<file path="config.mk">
export PLATFORM = asap7
export DESIGN_NAME = vga_pixel_fetch
export DESIGN_NICKNAME = d
export VERILOG_FILES = /design/src/rtl/vga_pixel_fetch.sv
export SDC_FILE = /design/constraint.sdc
export NUM_CORES = 1
export LEC_CHECK = 0
export ABC_AREA = 1
export BUFFER_PORTS_ARGS = -buffer_cell BUFx4_ASAP7_75t_R
export CAP_MARGIN = 20
export CORE_UTILIZATION = 50
export CORNER = WC
export DETAILED_ROUTE_END_ITERATION = 8
export PLACE_DENSITY = 0.69
export SLEW_MARGIN = 20
export SYNTH_ARGS = -nofsm -noshare
export SYNTH_HDL_FRONTEND = slang
export SYNTH_SLANG_ARGS = --single-unit
</file>
<file path="constraint.sdc">
# times in ps, capacitances in fF
create_clock -name i_clk -period 1360 [get_ports i_clk]
set_input_delay 68 -clock i_clk [delete_from_list [all_inputs] [get_ports i_clk]]
set_output_delay 68 -clock i_clk [all_outputs]
set_load 1 [all_outputs]
</file>
<file path="src/rtl/vga_pixel_fetch.sv">
// Pixel fetch stage behind the VGA timing generator: prefetches RGB565 words
// over a single-outstanding read bus into a FIFO and streams them out with syncs aligned.
module vga_pixel_fetch #(
  parameter int ADDR_WIDTH = 18,
  parameter int FIFO_DEPTH = 16
) (
  input  logic                  i_clk,
  input  logic                  i_reset,
  input  logic                  i_visible,
  input  logic                  i_hSync,
  input  logic                  i_vSync,
  input  logic                  i_inth,
  input  logic                  i_intv,
  input  logic [ADDR_WIDTH-1:0] i_fbBase,
  input  logic [ADDR_WIDTH-1:0] i_frameWords,
  input  logic                  i_clrUnderflow,
  output logic [ADDR_WIDTH-1:0] o_addr,
  output logic                  o_rd,
  input  logic [15:0]           i_data,
  input  logic                  i_ack,
  output logic [4:0]            o_r,
  output logic [5:0]            o_g,
  output logic [4:0]            o_b,
  output logic                  o_de,
  output logic                  o_hSync,
  output logic                  o_vSync,
  output logic                  o_underflow
);

  localparam int PTR_W = $clog2(FIFO_DEPTH);
  localparam logic [PTR_W:0] DEPTH_CNT = (PTR_W + 1)'(FIFO_DEPTH);

  typedef enum logic [1:0] {
    IDLE    = 2'd0,
    REQ     = 2'd1,
    DISCARD = 2'd2
  } fetchState_t;

  fetchState_t           state;
  fetchState_t           stateNext;
  logic                  rdReg;
  logic [ADDR_WIDTH-1:0] busAddr;
  logic [ADDR_WIDTH-1:0] fetchAddr;
  logic [ADDR_WIDTH-1:0] fetched;
  logic                  pushEn;

  logic [15:0]           mem [FIFO_DEPTH];
  logic [PTR_W-1:0]      wrPtr;
  logic [PTR_W-1:0]      rdPtr;
  logic [PTR_W:0]        fifoCount;

  logic [15:0]           pixReg;
  logic                  deReg;
  logic                  hSyncReg;
  logic                  vSyncReg;
  logic                  underflowReg;

  logic                  frameStart;
  logic                  fifoEmpty;
  logic                  popEn;

  assign frameStart = i_inth && i_intv;
  assign fifoEmpty  = (fifoCount == '0);
  assign popEn      = i_visible && !fifoEmpty && !frameStart;

  // Fetch FSM next-state decode; a frame start turns any in-flight read into a discard.
  always_comb begin
    stateNext = state;
    pushEn    = 1'b0;
    case (state)
      IDLE: begin
        if (!frameStart && (fetched < i_frameWords) && (fifoCount < DEPTH_CNT)) begin
          stateNext = REQ;
        end else begin
          stateNext = IDLE;
        end
      end
      REQ: begin
        if (i_ack) begin
          stateNext = IDLE;
          pushEn    = !frameStart;
        end else if (frameStart) begin
          stateNext = DISCARD;
        end else begin
          stateNext = REQ;
        end
      end
      DISCARD: begin
        if (i_ack) begin
          stateNext = IDLE;
        end else begin
          stateNext = DISCARD;
        end
      end
      default: begin
        stateNext = IDLE;
      end
    endcase
  end

  // Fetch state, bus request and address bookkeeping; o_addr only loads when a request starts.
  always_ff @(posedge i_clk) begin
    if (i_reset) begin
      state     <= IDLE;
      rdReg     <= 1'b0;
      busAddr   <= i_fbBase;
      fetchAddr <= i_fbBase;
      fetched   <= '0;
    end else begin
      state <= stateNext;
      rdReg <= (stateNext != IDLE);
      if ((state == IDLE) && (stateNext == REQ)) begin
        busAddr <= fetchAddr;
      end
      if (frameStart) begin
        fetchAddr <= i_fbBase;
        fetched   <= '0;
      end else if (pushEn) begin
        fetchAddr <= fetchAddr + ADDR_WIDTH'(1);
        fetched   <= fetched + ADDR_WIDTH'(1);
      end
    end
  end

  // FIFO storage; no reset needed since occupancy is tracked by the pointers.
  always_ff @(posedge i_clk) begin
    if (pushEn) begin
      mem[wrPtr] <= i_data;
    end
  end

  // FIFO pointers and occupancy, flushed on frame start.
  always_ff @(posedge i_clk) begin
    if (i_reset || frameStart) begin
      wrPtr     <= '0;
      rdPtr     <= '0;
      fifoCount <= '0;
    end else begin
      if (pushEn) begin
        wrPtr <= wrPtr + PTR_W'(1);
      end
      if (popEn) begin
        rdPtr <= rdPtr + PTR_W'(1);
      end
      case ({pushEn, popEn})
        2'b10:   fifoCount <= fifoCount + (PTR_W + 1)'(1);
        2'b01:   fifoCount <= fifoCount - (PTR_W + 1)'(1);
        default: fifoCount <= fifoCount;
      endcase
    end
  end

  // Pixel output stage and sticky underflow; setting takes priority over clearing.
  always_ff @(posedge i_clk) begin
    if (i_reset) begin
      pixReg       <= 16'h0000;
      deReg        <= 1'b0;
      underflowReg <= 1'b0;
    end else begin
      deReg  <= i_visible;
      pixReg <= popEn ? mem[rdPtr] : 16'h0000;
      if (i_visible && fifoEmpty) begin
        underflowReg <= 1'b1;
      end else if (i_clrUnderflow) begin
        underflowReg <= 1'b0;
      end
    end
  end

  // Sync delay matching the one-cycle colour pipeline, also during reset.
  always_ff @(posedge i_clk) begin
    hSyncReg <= i_hSync;
    vSyncReg <= i_vSync;
  end

  assign o_rd        = rdReg;
  assign o_addr      = busAddr;
  assign o_r         = pixReg[15:11];
  assign o_g         = pixReg[10:5];
  assign o_b         = pixReg[4:0];
  assign o_de        = deReg;
  assign o_hSync     = hSyncReg;
  assign o_vSync     = vSyncReg;
  assign o_underflow = underflowReg;

endmodule

</file>
<file path="asap7_excerpts/config.mk">
# From asap7/config.mk (excerpt)
# A value set with ?= is a default, which the design's own settings replace.
export DONT_USE_CELLS          = *x1p*_ASAP7* *xp*_ASAP7*
export DONT_USE_CELLS          += SDF* ICG*
export PLACE_DENSITY ?= 0.60
export MIN_ROUTING_LAYER       ?= M2
export MIN_CLK_ROUTING_LAYER   ?= M4
export MAX_ROUTING_LAYER       ?= M7
</file>
<file path="asap7_excerpts/tech.lef">
# From asap7/lef/asap7_tech_1x_201209.lef (excerpt)
LAYER M2
  TYPE ROUTING ;
  DIRECTION HORIZONTAL ;
  WIDTH 0.018 ;
  PITCH 0.045 0.036 ;
END M2
LAYER M3
  TYPE ROUTING ;
  DIRECTION VERTICAL ;
  PITCH 0.036 ;
  WIDTH 0.018 ;
END M3
LAYER M4
  TYPE ROUTING ;
  DIRECTION HORIZONTAL ;
  PITCH 0.048 ;
  WIDTH 0.024 ;
END M4
LAYER M5
  TYPE ROUTING ;
  DIRECTION VERTICAL ;
  PITCH 0.048 ;
  WIDTH 0.024 ;
END M5
LAYER M6
  TYPE ROUTING ;
  DIRECTION HORIZONTAL ;
  PITCH 0.064 ;
  WIDTH 0.032 ;
END M6
LAYER M7
  TYPE ROUTING ;
  DIRECTION VERTICAL ;
  PITCH 0.064 ;
  WIDTH 0.032 ;
  TYPE ROUTING ;
  DIRECTION VERTICAL ;
END M7
# From asap7/lef/asap7sc7p5t_28_R_1x_220121a.lef (excerpt)
SITE asap7sc7p5t
  CLASS CORE ;
  SIZE 0.054 BY 0.270 ;
END asap7sc7p5t
</file>
<file path="asap7_excerpts/setRC.tcl">
# From asap7/setRC.tcl (excerpt)
# kohm/um and fF/um, for estimates until the routed wires are extracted.
set_layer_rc -layer M2 -resistance 4.62311E-02 -capacitance 1.84542E-01
set_layer_rc -layer M3 -resistance 3.63251E-02 -capacitance 1.53955E-01
set_layer_rc -layer M4 -resistance 2.03083E-02 -capacitance 1.89434E-01
set_layer_rc -layer M5 -resistance 1.93005E-02 -capacitance 1.71593E-01
set_layer_rc -layer M6 -resistance 1.18619E-02 -capacitance 1.76146E-01
set_layer_rc -layer M7 -resistance 1.25311E-02 -capacitance 1.47030E-01
set_wire_rc -signal -resistance 3.23151E-02 -capacitance 1.73323E-01
set_wire_rc -clock -resistance 5.13971E-02 -capacitance 1.44549E-01
</file>
<file path="asap7_excerpts/cells.lib">
/* An excerpt, not the whole library; the values are those that the flow read. Cells: for some kinds
   of gate, the type with the most total area after synthesis of the first run. It also covers part
   of the worst setup path after synthesis of the first run. Some of that path's arcs have their
   delay table, in full. Of an arc's conditions, only those that set its delay on the path are kept.
   All files have the units and conditions of the first. Other cells, attributes and tables are
   omitted. */
/* asap7/lib/NLDM/asap7sc7p5t_AO_RVT_SS_nldm_211120.lib.gz */
library (asap7sc7p5t_AO_RVT_SS_nldm_211120) {
  delay_model : table_lookup;
  capacitive_load_unit (1,ff);
  leakage_power_unit : "1pW";
  time_unit : "1ps";
  voltage_unit : "1V";
  input_threshold_pct_fall : 50;
  input_threshold_pct_rise : 50;
  nom_temperature : 100;
  nom_voltage : 0.63;
  output_threshold_pct_fall : 50;
  output_threshold_pct_rise : 50;
  slew_lower_threshold_pct_fall : 10;
  slew_lower_threshold_pct_rise : 10;
  slew_upper_threshold_pct_fall : 90;
  slew_upper_threshold_pct_rise : 90;
  operating_conditions (PVT_0P63V_100C) {
    process : 1;
    temperature : 100;
    voltage : 0.63;
  }
  lu_table_template (delay_template_7x7_x1) {
    variable_1 : input_net_transition;
    variable_2 : total_output_net_capacitance;
  }
  cell (AO21x1_ASAP7_75t_R) {
    area : 0.08748;
    leakage_power () {
      value : 1595.57;
    }
    pin (Y) {
      direction : output;
      function : "(A1 * A2) + (B)";
    }
    pin (A1) {
      direction : input;
      capacitance : 0.514506;
      rise_capacitance : 0.514506;
      fall_capacitance : 0.50706;
    }
    pin (A2) {
      direction : input;
      capacitance : 0.528252;
      rise_capacitance : 0.528014;
      fall_capacitance : 0.528252;
    }
    pin (B) {
      direction : input;
      capacitance : 0.529141;
      rise_capacitance : 0.525341;
      fall_capacitance : 0.529141;
    }
  }
  cell (AOI21x1_ASAP7_75t_R) {
    area : 0.11664;
    pin (Y) {
      direction : output;
      function : "(!A1 * !B) + (!A2 * !B)";
      timing () {
        related_pin : "A2";
        timing_sense : negative_unate;
        timing_type : combinational;
        cell_rise (delay_template_7x7_x1) {
          index_1 ("5, 10, 20, 40, 80, 160, 320");
          index_2 ("0.36, 0.72, 1.44, 2.88, 5.76, 11.52, 23.04");
          values ( \
            "12.5109, 14.838, 19.4455, 28.5967, 46.8341, 83.2848, 156.095", \
            "13.9075, 16.2542, 20.8773, 30.0598, 48.3105, 84.7338, 157.555", \
            "16.424, 18.8221, 23.4439, 32.6812, 50.951, 87.3792, 160.26", \
            "19.9613, 22.8421, 28.1972, 37.7186, 55.9967, 92.5412, 165.263", \
            "24.6821, 28.2825, 34.9589, 46.445, 66.3129, 102.806, 175.137", \
            "30.551, 35.4307, 43.721, 58.2718, 82.5245, 122.307, 196.061", \
            "38.846, 44.9548, 55.9164, 74.4732, 104.993, 154.73, 236.706" \
          );
        }
      }
    }
    pin (A1) {
      direction : input;
      capacitance : 1.02945;
      rise_capacitance : 1.02081;
      fall_capacitance : 1.02945;
    }
    pin (A2) {
      direction : input;
      capacitance : 0.885352;
      rise_capacitance : 0.885352;
      fall_capacitance : 0.883103;
    }
    pin (B) {
      direction : input;
      capacitance : 1.06635;
      rise_capacitance : 1.06635;
      fall_capacitance : 1.06424;
    }
  }
}
/* asap7/lib/NLDM/asap7sc7p5t_INVBUF_RVT_SS_nldm_220122.lib.gz */
library (asap7sc7p5t_INVBUF_RVT_SS_nldm_211120) {
  cell (BUFx2_ASAP7_75t_R) {
    area : 0.0729;
    leakage_power () {
      value : 1885.9;
    }
    pin (Y) {
      direction : output;
      function : "A";
    }
    pin (A) {
      direction : input;
      capacitance : 0.5065;
      rise_capacitance : 0.5065;
      fall_capacitance : 0.506375;
    }
  }
}
/* asap7/lib/NLDM/asap7sc7p5t_OA_RVT_SS_nldm_211120.lib.gz */
library (asap7sc7p5t_OA_RVT_SS_nldm_211120) {
  lu_table_template (delay_template_7x7_x1) {
    variable_1 : input_net_transition;
    variable_2 : total_output_net_capacitance;
  }
  cell (OA21x2_ASAP7_75t_R) {
    area : 0.10206;
    pin (Y) {
      direction : output;
      function : "(A1 * B) + (A2 * B)";
      timing () {
        related_pin : "B";
        timing_sense : positive_unate;
        timing_type : combinational;
        when : "(A1 * !A2)";
        cell_fall (delay_template_7x7_x1) {
          index_1 ("5, 10, 20, 40, 80, 160, 320");
          index_2 ("1.44, 2.88, 5.76, 11.52, 23.04, 46.08, 92.16");
          values ( \
            "24.9467, 29.4352, 37.1554, 51.5044, 79.5731, 135.442, 246.97", \
            "26.643, 31.1295, 38.8608, 53.213, 81.2857, 137.155, 248.69", \
            "30.3804, 34.8714, 42.6134, 56.975, 85.0518, 140.928, 252.465", \
            "37.3183, 41.8519, 49.6834, 63.9772, 92.1073, 147.991, 259.507", \
            "47.5286, 52.336, 60.3197, 74.8555, 102.922, 158.789, 270.358", \
            "60.8769, 66.2162, 74.7021, 89.465, 117.649, 173.489, 284.991", \
            "77.9815, 84.0129, 93.2655, 108.562, 136.915, 192.841, 304.463" \
          );
        }
      }
    }
    pin (A1) {
      direction : input;
      capacitance : 0.513005;
      rise_capacitance : 0.508331;
      fall_capacitance : 0.513005;
    }
    pin (A2) {
      direction : input;
      capacitance : 0.542924;
      rise_capacitance : 0.542924;
      fall_capacitance : 0.542145;
    }
    pin (B) {
      direction : input;
      capacitance : 0.531608;
      rise_capacitance : 0.531608;
      fall_capacitance : 0.525547;
    }
  }
}
/* asap7/lib/NLDM/asap7sc7p5t_SEQ_RVT_SS_nldm_220123.lib */
library (asap7sc7p5t_SEQ_RVT_SS_nldm_220123) {
  cell (DFFHQNx1_ASAP7_75t_R) {
    area : 0.2916;
    leakage_power () {
      value : 3148.24;
    }
    pin (QN) {
      direction : output;
      function : "IQN";
    }
    pin (CLK) {
      direction : input;
      capacitance : 0.446638;
      rise_capacitance : 0.446567;
      fall_capacitance : 0.446638;
    }
    pin (D) {
      direction : input;
      capacitance : 0.524726;
      rise_capacitance : 0.524726;
      fall_capacitance : 0.518657;
    }
    ff (IQN,IQNN) {
      clocked_on : "CLK";
      next_state : "!D";
    }
  }
}
/* asap7/lib/NLDM/asap7sc7p5t_SIMPLE_RVT_SS_nldm_211120.lib.gz */
library (asap7sc7p5t_SIMPLE_RVT_SS_nldm_211120) {
  lu_table_template (delay_template_7x7_x1) {
    variable_1 : input_net_transition;
    variable_2 : total_output_net_capacitance;
  }
  cell (NAND2x1_ASAP7_75t_R) {
    area : 0.08748;
    pin (Y) {
      direction : output;
      function : "(!A) + (!B)";
      timing () {
        related_pin : "A";
        timing_sense : negative_unate;
        timing_type : combinational;
        cell_fall (delay_template_7x7_x1) {
          index_1 ("5, 10, 20, 40, 80, 160, 320");
          index_2 ("0.72, 1.44, 2.88, 5.76, 11.52, 23.04, 46.08");
          values ( \
            "10.402, 13.6025, 19.934, 32.554, 57.7606, 108.158, 208.919", \
            "12.0322, 15.2586, 21.6163, 34.2424, 59.4611, 109.865, 210.637", \
            "14.6827, 18.1063, 24.5065, 37.1576, 62.3612, 112.783, 213.525", \
            "18.3263, 22.4295, 29.7093, 42.6, 67.7948, 118.3, 218.948", \
            "23.3257, 28.7459, 37.6811, 52.6073, 78.271, 128.941, 229.611", \
            "28.8695, 36.6375, 48.7152, 67.6634, 98.083, 150.588, 250.867", \
            "33.6787, 45.0014, 62.3365, 88.6727, 127.749, 188.975, 294.827" \
          );
        }
      }
    }
    pin (A) {
      direction : input;
      capacitance : 0.924899;
      rise_capacitance : 0.924899;
      fall_capacitance : 0.89242;
    }
    pin (B) {
      direction : input;
      capacitance : 0.924444;
      rise_capacitance : 0.924352;
      fall_capacitance : 0.924444;
    }
  }
  cell (NOR2x1_ASAP7_75t_R) {
    area : 0.08748;
    leakage_power () {
      value : 1352.53;
    }
    pin (Y) {
      direction : output;
      function : "(!A * !B)";
    }
    pin (A) {
      direction : input;
      capacitance : 0.940205;
      rise_capacitance : 0.913092;
      fall_capacitance : 0.940205;
    }
    pin (B) {
      direction : input;
      capacitance : 0.955654;
      rise_capacitance : 0.955654;
      fall_capacitance : 0.953931;
    }
  }
}
</file>
# Word level (Yosys, flattened, before mapping)
# Memories as Yosys holds them, arrays and structs flattened. A register that Yosys moved wholly into a read port is not among the register bits.
# Cells that the tools add are included.
# word_totals
memories	1
in_bits	61
ramBits	256
register_bits	74
out_inout_bits	39
word_cells	63
# classes
n_lt_le_gt_ge	2
eq_ne	5
reduce_logical	19
n_addsub	6
n_mux	17
bitwise_logic	1
# mem_list
name	depth	width	rd	rd_ports_with_merged_regs	wr	line_no	text
mem	16	16	1	1	1	47	logic [15:0] mem [FIFO_DEPTH];
# ops
operator	n
18-bit two-way mux	5
18-bit by 1-bit adder with 18-bit output (second input constant)	2
18-bit less-than comparator	1
5-bit one-hot mux with 2 select lines	1
4-bit by 1-bit adder with 4-bit output (second input constant)	2
2-bit nonzero test	4
1-bit logical AND	7
1-bit two-way mux	7
2-bit by 1-bit == test with 1-bit output (second input constant)	3
2-bit two-way mux	3
2-bit one-hot mux with 3 select lines	1
5-bit by 1-bit adder with 5-bit output (second input constant)	1
5-bit zero test	1
5-bit less-than comparator (second input constant)	1
5-bit by 1-bit subtractor with 5-bit output (second input constant)	1
2-bit == test (second input constant)	2
2-bit OR reduction	2
3-bit nonzero test	1
1-bit zero test	2
2-bit zero test	1
1-bit logical OR	1
1-bit NOT	1

# Depth between registers and ports, before layout
# Gate-level depths: netlist of the first run.
# depth
ltp_word	10
depth_mapped	13
ltp_nobuf	12

# Least setup slack after synthesis of the first run
# Ideal clock, no wire load.
# synth_path
kind	reg2reg
from	reg fifoCount[4]
to	reg fifoCount[3]
path_stages_with_launch	12
required_ps	1331.5
n_path_buf	0
synth_period_minus_slack_ps	567.8
arrival_ps	539.4
setup_slack_ps	792.2
cell_sequence	DFFHQNx1 -> AND3x1 -> AOI211x1 -> NAND2x2 -> INVx1 -> FAx1 -> INVx1 -> FAx1 -> NAND2x1 -> OA21x2 -> AOI21x1 -> OA21x2
# synth_via
elab_chain_len	6
# synth_lines
element	line_no	text
start: declaration	50	logic [PTR_W:0] fifoCount;
start signal: assignment	146	2'b10: fifoCount <= fifoCount + (PTR_W + 1)'(1);
start signal: assignment	147	2'b01: fifoCount <= fifoCount - (PTR_W + 1)'(1);
start signal: assignment	148	default: fifoCount <= fifoCount;
5-bit zero test *	63	assign fifoEmpty = (fifoCount == '0);
1-bit zero test *	64	assign popEn = i_visible && !fifoEmpty && !frameStart;
1-bit logical AND * (2 in series)	64	
2-bit by 1-bit == test with 1-bit output or 2-bit == test (tied branches)	145	case ({pushEn, popEn})
5-bit one-hot mux with 2 select lines or 2-bit nonzero test (tied branches)	n/a	
# Mark *: on every way between the ends. The rest lies on a longest branch, timed or not.
# A chain may end at the register's enable or synchronous reset.

# Cells and area after synthesis of the first run, for the excerpt's cell types
# synth_cells_by_type
lib_cell	n	area_um2
DFFHQNx1	346	100.894
AO21x1	433	37.879
NOR2x1	314	27.469
BUFx2	107	7.800
NAND2x1	73	6.386
OA21x2	58	5.919
AOI21x1	36	4.199
types not in the excerpt (33)	452	44.002
total	1819	234.548

# Slew, load and delay along the worst setup path after synthesis of the first run
# Ideal clock, no wire load.
# synth_path_start
kind	reg2reg
launch_clk_at_ps	0.0
# synth_path_arcs
lib_cell	arc	edges	input_slew_ps	output_load_fF	cell_delay_ps	t_out_ps
DFFHQNx1	CLK -> QN	rise -> rise	0.0	2.50	84.0	84.0
AND3x1	A -> Y	rise -> rise	53.7	1.14	48.8	132.7
AOI211x1	A1 -> Y	rise -> fall	26.7	5.37	66.9	199.7
NAND2x2	B -> Y	fall -> rise	115.2	3.93	51.2	250.9
INVx1	A -> Y	rise -> fall	59.8	4.16	44.9	295.8
FAx1	CI -> CON	fall -> rise	52.6	2.10	60.2	355.9
INVx1	A -> Y	rise -> fall	94.6	1.40	33.8	389.8
FAx1	CI -> CON	fall -> rise	36.2	1.43	46.3	436.1
NAND2x1	A -> Y	rise -> fall	77.2	0.53	21.5	457.6
OA21x2	B -> Y	fall -> fall	22.2	1.43	31.1	488.7
AOI21x1	A2 -> Y	fall -> rise	18.6	0.53	17.2	506.0
OA21x2	B -> Y	rise -> rise	27.5	0.52	33.4	539.4
# synth_capture
arrival_ps	539.4
required_ps	1331.5
setup_slack_ps	792.2

==> results of run 1 <==
==> synth_stat cells (2+ instances only) <==
library cell,number
XNOR2x2,4
AOI211x1,3
NOR2x2,2
AND3x4,4
AND3x1,33
BUFx2,107
OR2x2,3
AND2x2,17
BUFx3,29
INVx2,4
OR4x1,5
INVx1,115
OA21x2,58
AOI21x1,36
DFFHQNx1,346
BUFx6f,5
NOR3x1,6
NAND3x2,2
MAJx2,3
FAx1,2
OAI21x1,32
NAND3x1,24
NOR2x1,314
XOR2x2,7
AO32x1,4
AO22x1,11
OA211x2,51
NAND2x1,73
AO221x1,20
NAND2x2,4
AO21x1,433
OR3x1,54
==> through the flow <==
| stage | hold WS [ps] | utilization (%) |
|---|---|---|
| 3_3_place_gp | 86.5 | 52.1 |
| 4_1_cts | 0.450 | 54.7 |
| 2_1_floorplan | 52.0 | - |
| 3_5_place_dp | 85.8 | 52.3 |
| 6_report | 4.38 | 55.3 |
| 5_1_grt | 0.0533 | 55.3 |
==> state kept, by name (all words and copies together) (netlist names) <==
register and flops:
fetchAddr 18, fetched 18, fifoCount 5, mem 256, o_addr 18, o_de 1
o_hSync 1, o_rd 1, o_underflow 1, o_vSync 1, pixReg 16, rdPtr 4
state 2, wrPtr 4
==> per-layer routing <==
layer  track usage [%]  routed length (um)
M7                   0                   0
M6                   0                   0
M5                1.83                 129
M4                2.47                 420
M3                20.7                2330
M2                25.0                2000
==> worst paths after layout <==
kind,start,end,cells after the start
worst max-delay path,rdPtr[0],pixReg[4],7
worst min-delay path,i_data[14],mem[9][14],2
worst max register to register,rdPtr[0],pixReg[4],7
worst min register to register,fifoCount[1],fifoCount[1],1
==> kinds of logic after synthesis <==
family          share of synthesized area (%)
compound gates                           26.9
xor+xnor                                0.827
fa+ha+maj                               0.342
buf+inv                                  7.12
flops                                    43.0
simple gates                             21.8
==> area by class of cell <==
cell class | count | share of cell area (%)
timing repair buffer | 168 | 6.77
clock inverter | 8 | 0.423
sequential | 346 | 39.6
tap | 158 | 1.81
clock buffer | 29 | 3.32
inverter | 121 | 2.17
multi-input combinational | 1209 | 45.9
==> critical path, cell delays in order, from the launching register on <==
cell,delay [ps]
DFFHQNx3,171
INVx3,117
BUFx2,136
OR3x1,71
OA211x2,59
NAND2x1,21
NAND2x1,22
AOI21x1,18
==> power groups by stage <==
stage / combinational, mW / clock [mW] / sequential, mW
3_3_place_gp: 0.0878 / 0 / 0.292
6_report: 0.0903 / 0.191 / 0.285
4_1_cts: 0.0900 / 0.192 / 0.285
2_1_floorplan: 0.0750 / 0 / 0.289
5_1_grt: 0.0949 / 0.199 / 0.286
3_5_place_dp: 0.0889 / 0 / 0.292
==> flow_summary.rst, run 1 <==
.. list-table::
   :header-rows: 1

   * - Metric
     - Value
   * - Type of the most critical hold path
     - input port to register
   * - Clock tree buffer depth
     - 3
   * - Number of rows created at floorplan
     - 79
   * - Share of post-route cells with drive strength above 1
     - 19.9%
   * - Vertical die dimension
     - 23.7 um
   * - Slew Limit Fails
     - 0
   * - Number of storage elements in the synthesis netlist
     - 346
   * - Global-route wire length before repair
     - 7.48 mm
   * - Clock latency on the worst-skew pair
     - 130 ps
   * - Clock slew at reported path FFs
     - 23 ps
   * - Die outline area
     - 560 sq um
   * - Final routed wire length divided by cell count
     - 2.39 um
   * - Required @ worst endpoint
     - 1455 ps
   * - Setup fix buffers added after clock tree synthesis
     - 0
   * - Placeable core region
     - 461 sq um
   * - Area of all placed cells without fillers
     - 255 sq um
   * - Maximum number of pins on one net before global-route repair
     - 57
   * - Via count of the first global-routing pass
     - 14300
   * - TritonCTS sink count
     - 346
   * - Via count
     - 15600
   * - Total of hold buffers inserted after clock tree synthesis
     - 18
   * - Global placer's final weighted congestion
     - 0.549
   * - Input/output buffers
     - 99
   * - Nets
     - 1930
   * - Crit Path Category
     - register to register
   * - Clock tree from TritonCTS
     - built
   * - Iter 0 DRT Violations
     - 459
   * - Largest fanout of any net on the critical path
     - 45
   * - Net Switching
     - 0.139 mW
   * - Min cycle time layout
     - 661 ps
   * - Pre-CTS setup slack
     - 713 ps
   * - Detail Placement HPWL
     - 3.04 mm
   * - Peak supply drop
     - 1.75 mV
   * - Combined flip-flop and latch cell area
     - 101 sq um
   * - Actual slew at the worst max-slew pin
     - 240 ps
   * - Register-to-register setup slack
     - 699 ps
   * - Worst clock skew
     - 12.3 ps
   * - Synth Flop Type
     - DFFHQNx1
   * - Clock Root Buffer
     - BUFx8
   * - Synth unique cells
     - 40
   * - Pleak
     - 3350 nW
   * - Resize count post-CTS
     - 0
   * - Accumulated negative setup slack
     - 0 ps
   * - Ant diodes
     - 0
   * - Number of placed cells counting well taps
     - 1963
   * - Overflow after GRT
     - 0
   * - Area of the mapped netlist
     - 235 sq um
   * - Async SR Flop Fraction
     - 0%
   * - Cell Pwr Density
     - 2220 mW/mm^2
   * - Die width
     - 23.7 um
   * - First drt pass iteration count
     - 4
   * - Total internal power
     - 0.423 mW
   * - Proportion of synthesized chip area in sequential cells
     - 43.0%
   * - Synthesized instance count
     - 1819
   * - Placed cell areas
     - 241 sq um
   * - Num CTS Buffers
     - 21
   * - Mean number of vias per cell
     - 7.63
   * - Synth Area per Inst
     - 0.129 sq um
   * - Run status
     - completed
   * - Leading area contributor after synthesis
     - DFFHQNx1
   * - Most area-consuming cells after synthesis
     - DFFHQNx1, AO21x1, NOR2x1, BUFx2, NAND2x1
   * - Category of the worst setup path capture point
     - register
   * - Number of top-level pins
     - 100
   * - Max-slew headroom at the worst pin
     - 24.9%
   * - Portion of the clock cycle consumed by the worst path in the final layout
     - 48.6%
   * - Sort of element at the start of the critical path
     - register
   * - Initial core utilization
     - 50.9%
   * - Number of nets produced by synthesis
     - 1882
   * - Non-filler cells, final
     - 2039
   * - Finish-stage setup viols
     - 0
   * - Post-detailed-routing wire length
     - 4.88 mm
   * - Count of synthesis-stage warnings from yosys
     - 1
   * - Gr usage total
     - 10.2%
   * - Share of total power in the clock network
     - 33.7%
   * - CTS H-tree depth
     - 1
   * - DRC errors left
     - 0
   * - Filler cell count in the final layout
     - 2306
   * - RSZ-0062 raised after global routing
     - false
   * - Commonest non-fill, non-tap cell in the layout
     - AO21x1
   * - Area of combinational cells with multiple inputs
     - 117 sq um
   * - Fraction of synthesized cell area taken by the top area cell type
     - 43.0%
   * - Share of total power in combinational logic
     - 16.0%
   * - Final antenna-violating net count
     - 0
   * - Final Hold Fails
     - 0
   * - Max cap viols
     - 0
   * - Relative contribution of sequential cells to total power
     - 50.3%
   * - Switching Share
     - 24.6%
   * - Layout area overhead
     - 8.65%
   * - Setup slack after layout
     - 699 ps
   * - Most frequent cells in the layout
     - AO21x1, DFFHQNx1, NOR2x1
   * - Highest attainable clock frequency
     - 1.51 GHz
   * - Total design power
     - 0.566 mW
   * - Signal arrival time at the worst endpoint
     - 756 ps
No activity file was read; power rests on OpenSTA's default activity.
==> run 2: changes to the inputs <==
Settings changed: ABC_AREA 1 to 0, PLACE_DENSITY 0.69 to 0.72.
Clock period 1360 ps to 570 ps, I/O delays scaled along.
==> flow_summary.rst, run 2 <==
.. list-table::
   :header-rows: 1

   * - Metric
     - Value
   * - Num CTS Buffers
     - 20 (-4.8%)
   * - Bufs and invs on worst path
     - 2 (unchanged)
   * - Number of rows created at floorplan
     - 80 (+1.3%)
   * - Maximum number of pins on one net before global-route repair
     - 74 (+30%)
   * - Largest fanout of any net on the critical path
     - 25 (-44%)
   * - Input/output buffers
     - 99 (unchanged)
   * - Post-detailed-routing wire length
     - 4.81 mm (-1.5%)
   * - Overflow after GRT
     - 0 (unchanged)
   * - Required @ worst endpoint
     - 693 ps (-763 ps)
   * - Global placer's final weighted congestion
     - 0.533 (-2.8%)
   * - Number of flip-flops under the largest register name
     - 256 (unchanged)
   * - Finish-stage setup viols
     - 0 (unchanged)
   * - Via count of the first global-routing pass
     - 14900 (+4.6%)
   * - Max cap viols
     - 0 (unchanged)
   * - Vertical die dimension
     - 23.8 um (+0.63%)
   * - Final antenna-violating net count
     - 0 (unchanged)
   * - Ranking of synthesized cells by instance count
     - DFFHQNx1, NAND2x1, AO21x1
   * - Accumulated negative setup slack
     - 0 ps (unchanged)
   * - RSZ-0062 raised after global routing
     - false
   * - List of cells traversed by the critical path
     - XNOR2x2 > OR5x1 > AO211x2 > AO221x2 > BUFx5 > AO21x1 > AO22x1 > BUFx2
   * - Count of synthesis-stage warnings from yosys
     - 1 (unchanged)
   * - Synthesized instance count
     - 1896 (+4.2%)
   * - Portion of the clock cycle consumed by the worst path in the final layout
     - 93.9% (+45 points)
   * - Pleak
     - 3360 nW (+0.11%)
   * - Clock tree buffer depth
     - 3 (unchanged)
   * - Synth Area per Inst
     - 0.125 sq um (-2.7%)
   * - Layout area overhead
     - 11.2%
   * - Clock latency on the worst-skew pair
     - 130 ps (about the same)
   * - Die outline area
     - 567 sq um (+1.3%)
   * - Crit path max-delay family
     - compound AO/OA/AOI/OAI gates
   * - Gr usage total
     - 10.0% (-0.21 points)
   * - Synth unique cells
     - 34 (-15%)
   * - Register-to-register setup slack
     - 35 ps (-665 ps)
   * - Clock Root Buffer
     - BUFx8
   * - M3 global-route usage
     - 20.7% (about the same)
   * - Clock slew at reported path FFs
     - 24 ps (+2 ps)
   * - Die width
     - 23.8 um (+0.63%)
   * - Clock tree from TritonCTS
     - built
   * - Number of top-level pins
     - 100 (unchanged)
   * - Slowest stage cell on the critical path
     - DFFHQNx1
   * - Actual slew at the worst max-slew pin
     - 244 ps (+3.21 ps)
   * - Worst min-delay path startpoint
     - i_reset
   * - Reg2Reg Launch Point
     - fetched[6]
   * - Async SR Flop Fraction
     - 0% (unchanged)
   * - Max stage delay on crit path
     - 103 ps (-68 ps)
   * - Area of the mapped netlist
     - 238 sq um (+1.4%)
   * - Initial core utilization
     - 50.6% (-0.32 points)
   * - Cell Pwr Density
     - 5650 mW/mm^2 (+150%)
   * - Most frequent cells in the layout
     - DFFHQNx1, NAND2x1, AO21x1
   * - Routing usage on M4
     - 2.15% (-0.33 points)
   * - Type of the most critical hold path
     - input port to register
   * - Non-filler cells, final
     - 2217 (+8.7%)
   * - Leading area contributor after synthesis
     - DFFHQNx1
   * - Iter 0 DRT Violations
     - 423 (-7.8%)
   * - Fraction of synthesized cell area taken by the top area cell type
     - 42.4% (-0.59 points)
   * - Global route hottest layer
     - M2
   * - Worst clock skew
     - 13.4 ps (+1.14 ps)
   * - CTS H-tree depth
     - 1 (unchanged)
   * - Highest attainable clock frequency
     - 1.87 GHz (+23%)
   * - Number of placed cells counting well taps
     - 2047 (+4.3%)
   * - First drt pass iteration count
     - 4 (unchanged)
   * - TritonCTS sink count
     - 346 (unchanged)
   * - Nets
     - 2106 (+9.1%)
   * - Final Hold Fails
     - 0 (unchanged)
   * - Sort of element at the start of the critical path
     - register
   * - Ant diodes
     - 0 (unchanged)
   * - Crit Path Category
     - register to register
   * - Proportion of synthesized chip area in sequential cells
     - 42.4% (-0.59 points)
   * - Setup fix buffers added after clock tree synthesis
     - 0 (unchanged)
   * - Most common cell in the synthesized netlist
     - DFFHQNx1
   * - Number of nets produced by synthesis
     - 1959 (+4.1%)
   * - Detail Placement HPWL
     - 2.88 mm (-5.4%)
   * - Start point of the critical path
     - fetched[6]
   * - Synth Flop Type
     - DFFHQNx1
   * - Category of the worst setup path capture point
     - register
   * - Final core occ
     - 56.2% (+0.94 points)
   * - Run status
     - completed
   * - Signal arrival time at the worst endpoint
     - 658 ps (-98 ps)
   * - Most area-consuming cells after synthesis
     - DFFHQNx1, NAND2x1, AO21x1, OA211x2, NOR2x1
   * - Commonest non-fill, non-tap cell in the layout
     - DFFHQNx1
   * - Total of hold buffers inserted after clock tree synthesis
     - 127 (+109)
   * - Placeable core region
     - 470 sq um (+2.0%)
   * - Mean number of vias per cell
     - 7.44 (-2.5%)
   * - Slew Limit Fails
     - 0 (unchanged)
   * - Global-route wire length before repair
     - 7.49 mm (+0.17%)
   * - Final routed wire length divided by cell count
     - 2.17 um (-9.4%)
   * - Register ranked first by flip-flop count
     - mem
   * - Share of post-route cells with drive strength above 1
     - 33.4% (+13 points)
   * - Resize count post-CTS
     - 0 (unchanged)
   * - M2 Usage GRT
     - 24.7% (-0.33 points)
   * - Filler cell count in the final layout
     - 2296 (-0.43%)
   * - Max-slew headroom at the worst pin
     - 23.9% (-1.0 points)
   * - Peak supply drop
     - 4.34 mV (+150%)
   * - Via count
     - 16500 (+6.0%)
   * - Min cycle time layout
     - 535 ps (-125 ps)
   * - DRC errors left
     - 0 (unchanged)
   * - Number of storage elements in the synthesis netlist
     - 346 (unchanged)
-- run 2: cell count changes after synthesis, sizes merged, moves of 16 or more --
cell / before / now
AND2: 17 / 68
AND3: 38 / 57
AO21: 433 / 207
AO221: 20 / 2
AOI21: 36 / 20
INV: 121 / 187
NAND2: 77 / 252
NAND3: 26 / 0
NOR2: 316 / 151
OA21: 58 / 111
OA211: 51 / 134
OAI21: 32 / 9
OR3: 54 / 82
OR5: 0 / 17
-- run 2: area by class of cell --
cell class              count  area, sq um  share of cell area, %
repair buffers            279         24.6                   9.29
multi-input cells        1209          117                   44.3
clock buffers              32         8.50                   3.21
well taps                 160         4.67                   1.76
inverters                 187         8.22                   3.11
clock inverters             4        0.321                  0.121
flip-flops and latches    346          101                   38.2
-- run 2: per-layer routing --
metal | wire length, um | part of all wire (%)
M7 | 0 | 0
M6 | 2 | 0.042
M5 | 93 | 1.9
M4 | 426 | 8.9
M3 | 2330 | 48
M2 | 1960 | 41
-- run 2: logic make-up (layout without fill, tap and decap cells) --
kind of cell | after synthesis | after routing | share of synthesized area, %
xor gates and xnor gates | 29 | 29 | 1.96
and+or+nand+nor | 666 | 666 | 25.0
adders and majority gates | 5 | 5 | 0.337
DFF | 346 | 346 | 42.4
AOI/OAI and AO/OA | 509 | 509 | 22.0
buffers and inverters | 341 | 502 | 8.30
-- run 2: stage by stage --
stage | instance area [sq um] | power [mW] | hold WS [ps] | worst slack [ps]
6_report | 264 | 1.49 | 3.86 | 34.5
4_1_cts | 263 | 1.50 | 0.890 | 40.6
3_3_place_gp | 245 | 1.05 | 48.9 | 43.6
3_5_place_dp | 245 | 1.05 | 49.0 | 36.7
5_1_grt | 264 | 1.53 | 0.148 | 26.4
2_1_floorplan | 238 | 0.994 | 12.5 | 28.9
-- run 2: worst paths after layout --
| path | depth (start not counted) | endpoint |
|---|---|---|
| worst max-delay path | 8 | o_addr[10] |
| worst min-delay path | 5 | state[1] |
| worst max register to register | 8 | o_addr[10] |
| worst min register to register | 2 | mem[13][7] |
-- run 2: worst reg2reg max path: stages (launching register included) --
cell and delay [ps]:
DFFHQNx1 103, XNOR2x2 66, OR5x1 75, AO211x2 38
AO221x2 62, BUFx5 63, AO21x1 53, AO22x1 40
BUFx2 29
-- run 2: power breakdown --
| part | internal (mW) | switching, mW |
|---|---|---|
| registers | 0.655 | 0.0363 |
| logic | 0.209 | 0.148 |
| clock network | 0.247 | 0.197 |
| total | 1.11 | 0.380 |
